--- src/rtl/up_counter.sv ---
// Modulo-MODULUS up-counter with enable, parallel load, terminal-count and wrap decode.
// Latency: count updates one clk edge after en/load; tc and wrap decode count combinationally.
// No backpressure; optional sticky overflow flag ovf under UP_COUNTER_OVF_STICKY_EN.
module up_counter #(
    parameter int WIDTH   = 4,
    parameter int MODULUS = 16
) (
    input  logic             clk,
    input  logic             reset,
    input  logic             en,
    input  logic             load,
    input  logic [WIDTH-1:0] load_val,
    output logic [WIDTH-1:0] count,
    output logic             tc,
`ifdef UP_COUNTER_OVF_STICKY_EN
    output logic             ovf,
`endif
    output logic             wrap
);

    localparam logic [WIDTH-1:0] LAST    = WIDTH'(MODULUS - 1);
    localparam logic [WIDTH:0]   MOD_EXT = (WIDTH + 1)'(MODULUS);

    // Out-of-range load values fall back to zero; the extra bit makes MODULUS == 2**WIDTH legal.
    logic load_ok;
    assign load_ok = ({1'b0, load_val} < MOD_EXT);

    assign tc   = (count == LAST);
    assign wrap = tc & en & ~load & reset;

    always_ff @(posedge clk or negedge reset) begin
        if (!reset) begin
            count <= '0;
        end else if (load) begin
            count <= load_ok ? load_val : '0;
        end else if (en) begin
            count <= tc ? '0 : count + WIDTH'(1);
        end
    end

`ifdef UP_COUNTER_OVF_STICKY_EN
    always_ff @(posedge clk or negedge reset) begin
        if (!reset) begin
            ovf <= 1'b0;
        end else if (load) begin
            ovf <= 1'b0;
        end else if (wrap) begin
            ovf <= 1'b1;
        end
    end
`endif

endmodule

--- config.mk ---
export PLATFORM = asap7
export DESIGN_NAME = up_counter
export DESIGN_NICKNAME = d
export VERILOG_FILES = /design/src/rtl/up_counter.sv
export SDC_FILE = /design/constraint.sdc
export NUM_CORES = 1
export LEC_CHECK = 0
export BUFFER_PORTS_ARGS = -buffer_cell BUFx2_ASAP7_75t_R
export CORE_AREA = 0.5 0.5 4.6 4.8
export CORNER = WC
export DETAILED_ROUTE_END_ITERATION = 8
export DIE_AREA = 0 0 5.1 5.3
export GPL_ROUTABILITY_DRIVEN = 0
export SETUP_SLACK_MARGIN = 40.0
export SYNTH_ARGS = -nofsm -noshare
export SYNTH_HDL_FRONTEND = slang
export SYNTH_SLANG_ARGS = --single-unit
--- constraint.sdc ---
# times in ps, capacitances in fF
create_clock -name clk -period 325 [get_ports clk]
set_clock_uncertainty 5 [all_clocks]
set_input_delay 97.5 -clock clk [delete_from_list [all_inputs] [get_ports clk]]
set_output_delay 97.5 -clock clk [all_outputs]
set_load 0.5 [all_outputs]
== Yosys cells after proc, flatten, opt, wreduce, memory -nomap -nowiden ==
Cells that the tools add are included.

* $add $sub $neg: 1
* Muxes and demuxes: 3
* Equal/unequal tests: 1
* Reduce and logical (&&, ||, !) cells: 1
* Bitwise operators: 4

{| class="wikitable"
|+ Operators with widths
! cell !! number
|-
| 2-to-1 mux 4 bit || 3
|-
| adder 4 x 1 -> 4 bit, second input constant || 1
|-
| == test 4 bit, second input constant || 1
|-
| AND 1 bit || 3
|-
| nonzero test 2 bit || 1
|-
| inverter 1 bit || 1
|}

* Word-level logic and storage cells: 11
* Bits in registers: 4
* Output and inout port bits: 6
* Input port bits: 8

== Depth between registers and ports, before layout ==
Gate-level depths: netlist of run 1.

* Depth in word-level cells: 4
* Gate-level depth with buffers: 5
* Depth with buffers taken out: 3

== Worst setup path after synthesis of run 1 ==
OpenSTA, ideal clock, no wires.

* Kind: reg-to-output
* Start: reg count[0]
* End: out wrap
* Slack: -16.1 ps
* Data arrival time: 238.6 ps
* Stages on the path, launching flop included: 4
* Data required time: 222.5 ps
* Buffers on the path: 0
* Path through: DFFASRHQNx1 > OR3x1 > NOR2x1 > AND4x2

* Cells in the longest elaborated chain, start to end: 4

{| class="wikitable"
|+ RTL lines
! element !! RTL line !! RTL
|-
| start: declaration || 13 || <nowiki>output logic [WIDTH-1:0] count,</nowiki>
|-
| start signal: assignment || 35 || <nowiki>count <= load_ok ? load_val : '0;</nowiki>
|-
| start signal: assignment || 37 || <nowiki>count <= tc ? '0 : count + WIDTH'(1);</nowiki>
|-
| == test 4 bit || 28 || <nowiki>assign tc = (count == LAST);</nowiki>
|-
| named net tc || 14 || <nowiki>output logic tc,</nowiki>
|-
| AND 1 bit (3 in a row) || 29 || <nowiki>assign wrap = tc & en & ~load & reset;</nowiki>
|-
| end: declaration || 18 || <nowiki>output logic wrap</nowiki>
|}

The timed path passes the listed nets, and every way through them passes these cells.

== Worst setup path after layout of run 1 ==
* Start: reg count[1]
* End: out count[1]

No word-level cell between the ends.

==> results of run 1 <==
[where the power goes]
group / internal (mW) / total [mW] / switching (mW) / leakage [nW]
Sequential: 0.0113 / 0.0121 / 0.000799 / 10.1
Combinational: 0.00944 / 0.0165 / 0.00704 / 58.4
Clock: 0.00721 / 0.0116 / 0.00434 / 2.83
Total: 0.0280 / 0.0402 / 0.0122 / 71.3
[cells in the final DEF (no fill, tap or decap), types with 2 or more instances in the layout]
cell,count
BUFx2,24
AO21x1,2
INVx3,2
OA211x2,2
TIEHIx1,4
INVx1,4
AND2x2,2
BUFx3,4
DFFASRHQNx1,4
[through the flow]
step | utilization, % | instances | instance area, um^2
after CTS | 44.2 | 90 | 7.25
after floorplan | - | 34 | 4.52
final | 44.7 | 91 | 7.33
after global placement | 39.3 | 82 | 6.44
after global routing | 44.7 | 91 | 7.33
after detailed placement | 39.3 | 82 | 6.44
[repair_timing]
action,in CTS,in global routing
endpoints found under the setup margin,7,9
setup buffers,5,1
pin swaps,2,1
gates resized for setup,10,1
[layout make-up]
cell class	instances	area [um^2]
fill	95	9.07
multi-input combinational	17	2.14
timing repair buffer	26	2.03
sequential	4	1.52
tap	30	0.875
inverter	7	0.379
clock buffer	3	0.219
tie	4	0.175
[metal layers]
layer  wire (um)  track usage (%)  share of wire, %
M7             0                0                 0
M6             0                0                 0
M5             3             4.49               3.1
M4             8            0.177               8.2
M3            49             10.0                50
M2            36             11.5                37
[final timing paths]
check / end / slack [ps] / start / depth (start not counted)
worst min register to register: count[3]$_DFFE_PN0P_ / 140 / count[2]$_DFFE_PN0P_ / 3
min in group clk: count[3]$_DFFE_PN0P_ / 78 / load_val[3] / 3
worst max register to register: count[2]$_DFFE_PN0P_ / -23 / count[1]$_DFFE_PN0P_ / 6
worst min-delay path: count[2]$_DFFE_PN0P_ / 61 / reset / 2
worst max-delay path: count[1] / -75 / count[1]$_DFFE_PN0P_ / 6
max in group asynchronous: count[1]$_DFFE_PN0P_ / 238 / reset / 2
[kinds of logic (layout without fill, tap and decap cells)]
logic type	after synthesis	in the layout	share of synthesized area, %
flip-flops	4	4	35.5
XOR/XNOR	1	1	3.75
AND/OR/NAND/NOR	9	9	20.5
buffers and inverters	9	36	14.7
AO/OA/AOI/OAI	7	7	24.6
other	1	4	1.02
==> impl_metrics.tcl, run 1 <==
set metrics [dict create \
    violations "setup timing" \
    p_per_area_mw_per_mm2 5480 \
    slew_headroom_pct 85.8 \
    areaGrowthSynthToFinish_pct 71.7 \
    clock_latency_ps 50 \
    synth_top_area_share_pct 35.5 \
    synthCells 31 \
    synth_cell_types 18 \
    clkTransAtPathRegs_ps 15 \
    io_pins 14 \
    dp_hpwl_um 68.2 \
    setup.worst_path.start_class "register" \
    cp_slowest_stage_delay_ps 93 \
    ctsHtreeMaxLevel 1 \
    largest_register_ffs 4 \
    outcome "complete, but fails checks" \
    p_leak_nw 71.3 \
    fp.dieArea_um2 27.0 \
    die_h_um 5.30 \
    cts_made_buffers 3 \
    drive_above_1_share_pct 67.2 \
    fin_ws_ps -74.9 \
    tightest_slew_ps 45.6 \
    cap_violations 0 \
    fp-row-count 15 \
    worst-path-max-fanout 3 \
    yosysTopAreaCell "DFFASRHQNx1" \
    start_util_pct 26.0 \
    ys_top_cells_by_count "INVx1, DFFASRHQNx1" \
    ys_ff_latch 4 \
    rsz0062_at_grt "true" \
    synth_area_per_cell_um2 0.138 \
    end_kind "output pin" \
    arrival_ps 297 \
    finalSetupTns_ps -288 \
    largestRegisters "count x4" \
    required_ps 223 \
    grt.overflow.total 0 \
    core_area_um2 16.4 \
    slowest_stage "DFFASRHQNx1" \
    synthMostInstantiatedCell "INVx1" \
    cts_root_buf "BUFx2" \
    clk_path_buf_depth 2 \
    nets 71 \
    yosysSeqAreaShare_pct 35.5 \
    hold_class "primary input to async pin" \
    setup_viol 8 \
    fin_crit_sh_pct 123 \
    largest-register "count" \
    first_pass_iters 1 \
    synth_ff_type "DFFASRHQNx1" \
    via_count 406 \
    fmax_mhz 2500 \
    avgViaCountPerCell 4.46 \
    yosys_warnings 1 \
    crit_family "buffers and inverters" \
    final_antenna_net_count 0 \
    die_w_um 5.10 \
    diodes 0 \
    drv_slew 0 \
    cts_tree "done" \
    fin_hold_ws_ps 60.7 \
    postCtsHoldBufs 0 \
    peakVddDrop_v 0.00110 \
    p_total_mw 0.0402 \
    final-hold-violation-count 0 \
    ys_async_sr_fraction_pct 100 \
    path_cells "BUFx2 > BUFx3 > BUFx3 > BUFx6f > INVx3 > BUFx2" \
    worstSetupPathType "register to output pin" \
    period_minus_slack_ps 400 \
    synth.area.top_cells "DFFASRHQNx1, BUFx6f, INVx1" \
    drtIter0Drc 0 \
    grt_pass1_vias 409 \
    syn_area_um2 4.27 \
    port_buffers 13 \
    wl_per_cell_um 1.08 \
    grt_pass1_wl_um 160 \
    track_usage_pct 5.33 \
    pre_cts_ws_ps -27.3 \
    drc 0 \
    path_buf_inv 6 \
    grt_max_degree 6 \
    cts.sinks 4 \
    wl_um 98 \
]
(Power assumes the default switching activity.)
==> run 2, diff against run 1 <==
CELL_PAD_IN_SITES_DETAIL_PLACEMENT = 2   (was unset)
CELL_PAD_IN_SITES_GLOBAL_PLACEMENT = 2   (was unset)
CORE_AREA = unset   (was 0.5 0.5 4.6 4.8)
CORE_MARGIN = 0.5   (was unset)
CORE_UTILIZATION = 24   (was unset)
DIE_AREA = unset   (was 0 0 5.1 5.3)
PLACE_DENSITY_LB_ADDON = 0.1   (was unset)
==> run 2 against run 1 <==
Against the previous run: the run still ends with setup timing unresolved; utilization down 1.4 points; global-route usage up 0.41 points; via count decreased by 6.2%; final area decreased by 0.60%; non-clock buffer count unchanged; clock power about the same; combinational power barely moved; hold slack better by 2.8 ps; final cell count unchanged; largest cell class unchanged; largest power group unchanged; highest routed layer unchanged.
==> impl_metrics.tcl, run 2 (synthesis gave the netlist of run 1 again) <==
set metrics [dict create \
    outcome "complete, but fails checks" \
    violations "setup timing" \
    die_h_um 5.22 \
    postCtsHoldBufs 0 \
    p_sw_share_pct 30.3 \
    p_leak_nw 70.5 \
    largest_register_ffs 4 \
    internal_power_mw 0.0276 \
    tightest_slew_ps 47.4 \
    hold_class "primary input to async pin" \
    peakVddDrop_v 0.00122 \
    grt.overflow.total 0 \
    place_area_um2 6.44 \
    largestRegisters "count x4" \
    largest-register "count" \
    worstSetupPathType "register to output pin" \
    required_ps 223 \
    drv_slew 0 \
    slew_headroom_pct 85.2 \
    first_pass_iters 2 \
    setup.worst_path.start_class "register" \
    die_w_um 5.22 \
    ctsHtreeMaxLevel 1 \
    power_frac_comb_pct 40.8 \
    grt_pass1_wl_um 188 \
    pwr-share-seq_pct 30.4 \
    end_kind "output pin" \
    start_util_pct 25.4 \
    fillCellCount 130 \
    cts_made_buffers 3 \
    track_usage_pct 5.75 \
    mostFrequentLayoutCells "BUFx2, DFFASRHQNx1, TIEHIx1" \
    fin_ws_ps -73.0 \
    diodes 0 \
    io_pins 14 \
    final_common_cell "BUFx2" \
    drc 0 \
    dp_hpwl_um 98.1 \
    final_antenna_net_count 0 \
    fmax_mhz 2510 \
    cts_tree "done" \
    setup_viol 6 \
    pwr-share-clk_pct 28.8 \
    nets 71 \
    cts_root_buf "BUFx2" \
    wl_per_cell_um 1.27 \
    final_area_um2 7.29 \
    period_minus_slack_ps 398 \
    p_sw_mw 0.0121 \
    drtIter0Drc 5 \
    reg2regPathDepth 4 \
    final-hold-violation-count 0 \
    fp.dieArea_um2 27.2 \
    clock_latency_ps 49 \
    avgViaCountPerCell 4.19 \
    grt_max_degree 6 \
    core_area_um2 16.8 \
    rsz0062_at_grt "true" \
    via_count 381 \
    port_buffers 13 \
    fin_crit_sh_pct 122 \
    arrival_ps 295 \
    clkTransAtPathRegs_ps 14 \
    cts.sinks 4 \
    worst-path-max-fanout 2 \
    drive_above_1_share_pct 68.9 \
    pre_cts_ws_ps -29.4 \
    grt_pass1_vias 437 \
    p_per_area_mw_per_mm2 5450 \
    cap_violations 0 \
    clk_path_buf_depth 2 \
    fp-row-count 15 \
    wl_um 116 \
    areaGrowthSynthToFinish_pct 70.6 \
]
[run 2: area by class of cell]
| class | count | area (um^2) | share of cell area [%] |
|---|---|---|---|
| flip-flops and latches | 4 | 1.52 | 20.8 |
| multi-input cells | 17 | 2.14 | 29.4 |
| repair buffers | 26 | 1.98 | 27.2 |
| clock buffers | 3 | 0.219 | 3.00 |
| well taps | 30 | 0.875 | 12.0 |
| tie cells | 4 | 0.175 | 2.40 |
| inverters | 7 | 0.379 | 5.20 |
[run 2: per-stage QoR]
stage	util [%]	instances	power (mW)	hold slack (ps)	setup TNS (ps)
after floorplan	-	34	0.0208	64.3	-14.1
after global placement	38.3	82	0.0248	116	-25.6
after detailed placement	38.3	82	0.0251	117	-33.6
after CTS	41.3	88	0.0381	64.3	-211
after global routing	43.3	91	0.0413	63.5	-265
final	43.3	91	0.0397	63.5	-214
[run 2: final timing paths]
kind	start	to	slack, ps
min in group clk	load_val[3]	count[3]$_DFFE_PN0P_	87
min reg2reg	count[1]$_DFFE_PN0P_	count[3]$_DFFE_PN0P_	139
max in group asynchronous	reset	count[0]$_DFFE_PN0P_	236
min	reset	count[3]$_DFFE_PN0P_	63
max reg2reg	count[2]$_DFFE_PN0P_	count[2]$_DFFE_PN0P_	28
max	count[2]$_DFFE_PN0P_	wrap	-73
[run 2: critical path, cell delays in order (launching register included)]
cell         delay [ps]
DFFASRHQNx1          93
OR3x1                56
NOR2x1               22
AND4x2               50
BUFx3                25
[run 2: repair_timing]
action,CTS,global route
hold endpoints to repair,0,0
setup endpoints to repair,7,9
pin swaps,2,1
resized for setup,2,7
setup buffers,3,3
[run 2: power by group through the flow]
stage          clock network [mW]  registers, mW  logic (mW)
5_1_grt                    0.0121         0.0122      0.0170
2_1_floorplan                   0         0.0128     0.00800
4_1_cts                    0.0116         0.0121      0.0144
3_5_place_dp                    0         0.0124      0.0127
6_report                   0.0114         0.0121      0.0162
3_3_place_gp                    0         0.0123      0.0125
[run 2: layer usage]
| layer | up-vias | track usage [%] | wire length [um] | part of all wire, % |
|---|---|---|---|---|
| M1 | 160 | - | - | - |
| M7 | - | 0 | 0 | 0 |
| M3 | 16 | 13.9 | 65 | 56 |
| M4 | 8 | 2.97 | 9 | 7.8 |
| M6 | 0 | 0 | 0 | 0 |
| M5 | 0 | 2.27 | 2 | 1.7 |
| M2 | 197 | 8.54 | 39 | 34 |
==> run 3, diff against run 2 <==
CORE_UTILIZATION = 26   (was 24)
CTS_BUF_LIST = BUFx2_ASAP7_75t_R BUFx4_ASAP7_75t_R BUFx8_ASAP7_75t_R   (was unset)
==> run 3 against run 2 <==
Against the previous run: the run still ends with setup timing unresolved; final cell count unchanged; sequential power about the same; sequential share of layout area down 1.1 points.
==> impl_metrics.tcl, run 3 (synthesis gave the netlist of run 1 again) <==
set metrics [dict create \
    outcome "complete, but fails checks" \
    violations "setup timing" \
    fp.dieArea_um2 25.5 \
    multi_input_area_um2 2.32 \
    diodes 0 \
    path_buf_inv 1 \
    core_area_um2 15.1 \
    cts_root_buf "BUFx2" \
    fillCellCount 122 \
    port_buffers 13 \
    hold_class "primary input to async pin" \
    via_count 426 \
    reg2reg_from "count[1]$_DFFE_PN0P_" \
    tightest_slew_ps 47.3 \
    avgViaCountPerCell 4.68 \
    post-route-util_pct 51.1 \
    clk_path_buf_depth 2 \
    seqCellArea_um2 1.52 \
    grt_max_degree 6 \
    ctsHtreeMaxLevel 1 \
    largest-register "count" \
    mostFrequentLayoutCells "BUFx2, BUFx3, DFFASRHQNx1, TIEHIx1, INVx1" \
    die_w_um 5.05 \
    required_ps 223 \
    crit_family "simple AND/OR/NAND/NOR gates" \
    clkTransAtPathRegs_ps 14 \
    end_kind "output pin" \
    arrival_ps 299 \
    crit_start "count[2]$_DFFE_PN0P_" \
    setup.worst_path.start_class "register" \
    pre_cts_ws_ps -24.2 \
    areaGrowthSynthToFinish_pct 80.5 \
    final-hold-violation-count 0 \
    largestRegisters "count x4" \
    cp_slowest_stage_delay_ps 93 \
    place_inst 81 \
    setup_viol 6 \
    dp_hpwl_um 95.8 \
    finalNonFillerCells 91 \
    grt_pass1_vias 459 \
    p_total_mw 0.0423 \
    fp-row-count 14 \
    wl_per_cell_um 1.43 \
    io_pins 14 \
    track_usage_pct 7.80 \
    m4_length_um 4 \
    slowest_stage "DFFASRHQNx1" \
    wl_m3_um 66 \
    reg2reg_slack_ps 9 \
    grt.overflow.total 0 \
    worstSetupPathType "register to output pin" \
    p_per_area_mw_per_mm2 5480 \
    fmax_mhz 2490 \
    die_h_um 5.05 \
    cap_violations 0 \
    cts.sinks 4 \
    drv_slew 0 \
    largest_register_ffs 4 \
    peakVddDrop_v 0.00106 \
    first_pass_iters 1 \
    nets 73 \
    fin_ws_ps -76.0 \
    clock_latency_ps 50 \
    drive_above_1_share_pct 71.4 \
    start_util_pct 28.3 \
    final_common_cell "BUFx2" \
    rsz0062_at_grt "true" \
    drtIter0Drc 0 \
    final_antenna_net_count 0 \
    period_minus_slack_ps 401 \
    wl_um 130 \
    drc 0 \
    cts_made_buffers 3 \
    slew_headroom_pct 85.2 \
    path_cells "OR3x1 > NOR2x1 > AND4x2 > BUFx3" \
    p_leak_nw 79.3 \
    grt_pass1_wl_um 209 \
    routed.top_layer "M5" \
    worst-path-max-fanout 2 \
    cts_tree "done" \
    fin_crit_sh_pct 123 \
    m2_length_um 51 \
]
run 3: cell types whose count changed in the layout (fill, tap and decap cells not counted), sizes merged:
cell	delta
BUF	+2
run 3: stage by stage:
stage          area [um^2]  setup TNS (ps)  hold WS (ps)
6_report              7.71            -215          62.4
5_1_grt               7.71            -255          63.6
4_1_cts               7.41            -204          62.5
3_5_place_dp          6.46           -24.2           116
3_3_place_gp          6.46           -22.2           116
2_1_floorplan         4.52           -14.1          64.3
run 3: what timing repair did:
item                                    4_1_cts  5_1_grt
gates cloned                                  0        0
setup buffers                                 6        1
pin swaps                                     4        4
hold buffers                                  0        0
gates resized for setup                      14        4
endpoints found under the hold margin         0        0
endpoints found under the setup margin        7        9
run 3: worst paths after layout:
kind                                         to  cells after the start
max reg2reg                count[2]$_DFFE_PN0P_                      5
min                        count[2]$_DFFE_PN0P_                      2
min reg2reg                count[3]$_DFFE_PN0P_                      3
min in group clk           count[3]$_DFFE_PN0P_                      3
max in group asynchronous  count[0]$_DFFE_PN0P_                      2
max                                        wrap                      4
run 3: cell type report:
cell class                      instances  area share, %
Clock buffer                            3           2.84
Inverter                                7           5.10
Multi-Input combinational cell         17           30.1
Sequential cell                         4           19.7
Tap cell                               28           10.6
Tie cell                                4           2.27
Timing Repair Buffer                   28           29.5
run 3: per-layer routing:
| metal | up-vias | track usage (%) |
|---|---|---|
| M7 | - | 0 |
| M6 | 0 | 0 |
| M5 | 0 | 4.82 |
| M4 | 9 | 1.67 |
| M3 | 17 | 16.7 |
| M2 | 236 | 14.8 |
| M1 | 164 | - |
run 3: worst register-to-register path, stage by stage, from the launching register on:
cell	delay, ps
DFFASRHQNx1	91
BUFx3	38
BUFx6f	27
BUFx6f	26
OR5x1	62
OA211x2	56
run 3: power by group:
part           internal, mW  switching [mW]  leakage (nW)  total, mW
logic                0.0106         0.00796          66.4     0.0186
registers            0.0113        0.000809          10.1     0.0121
clock network       0.00721         0.00432          2.83     0.0115
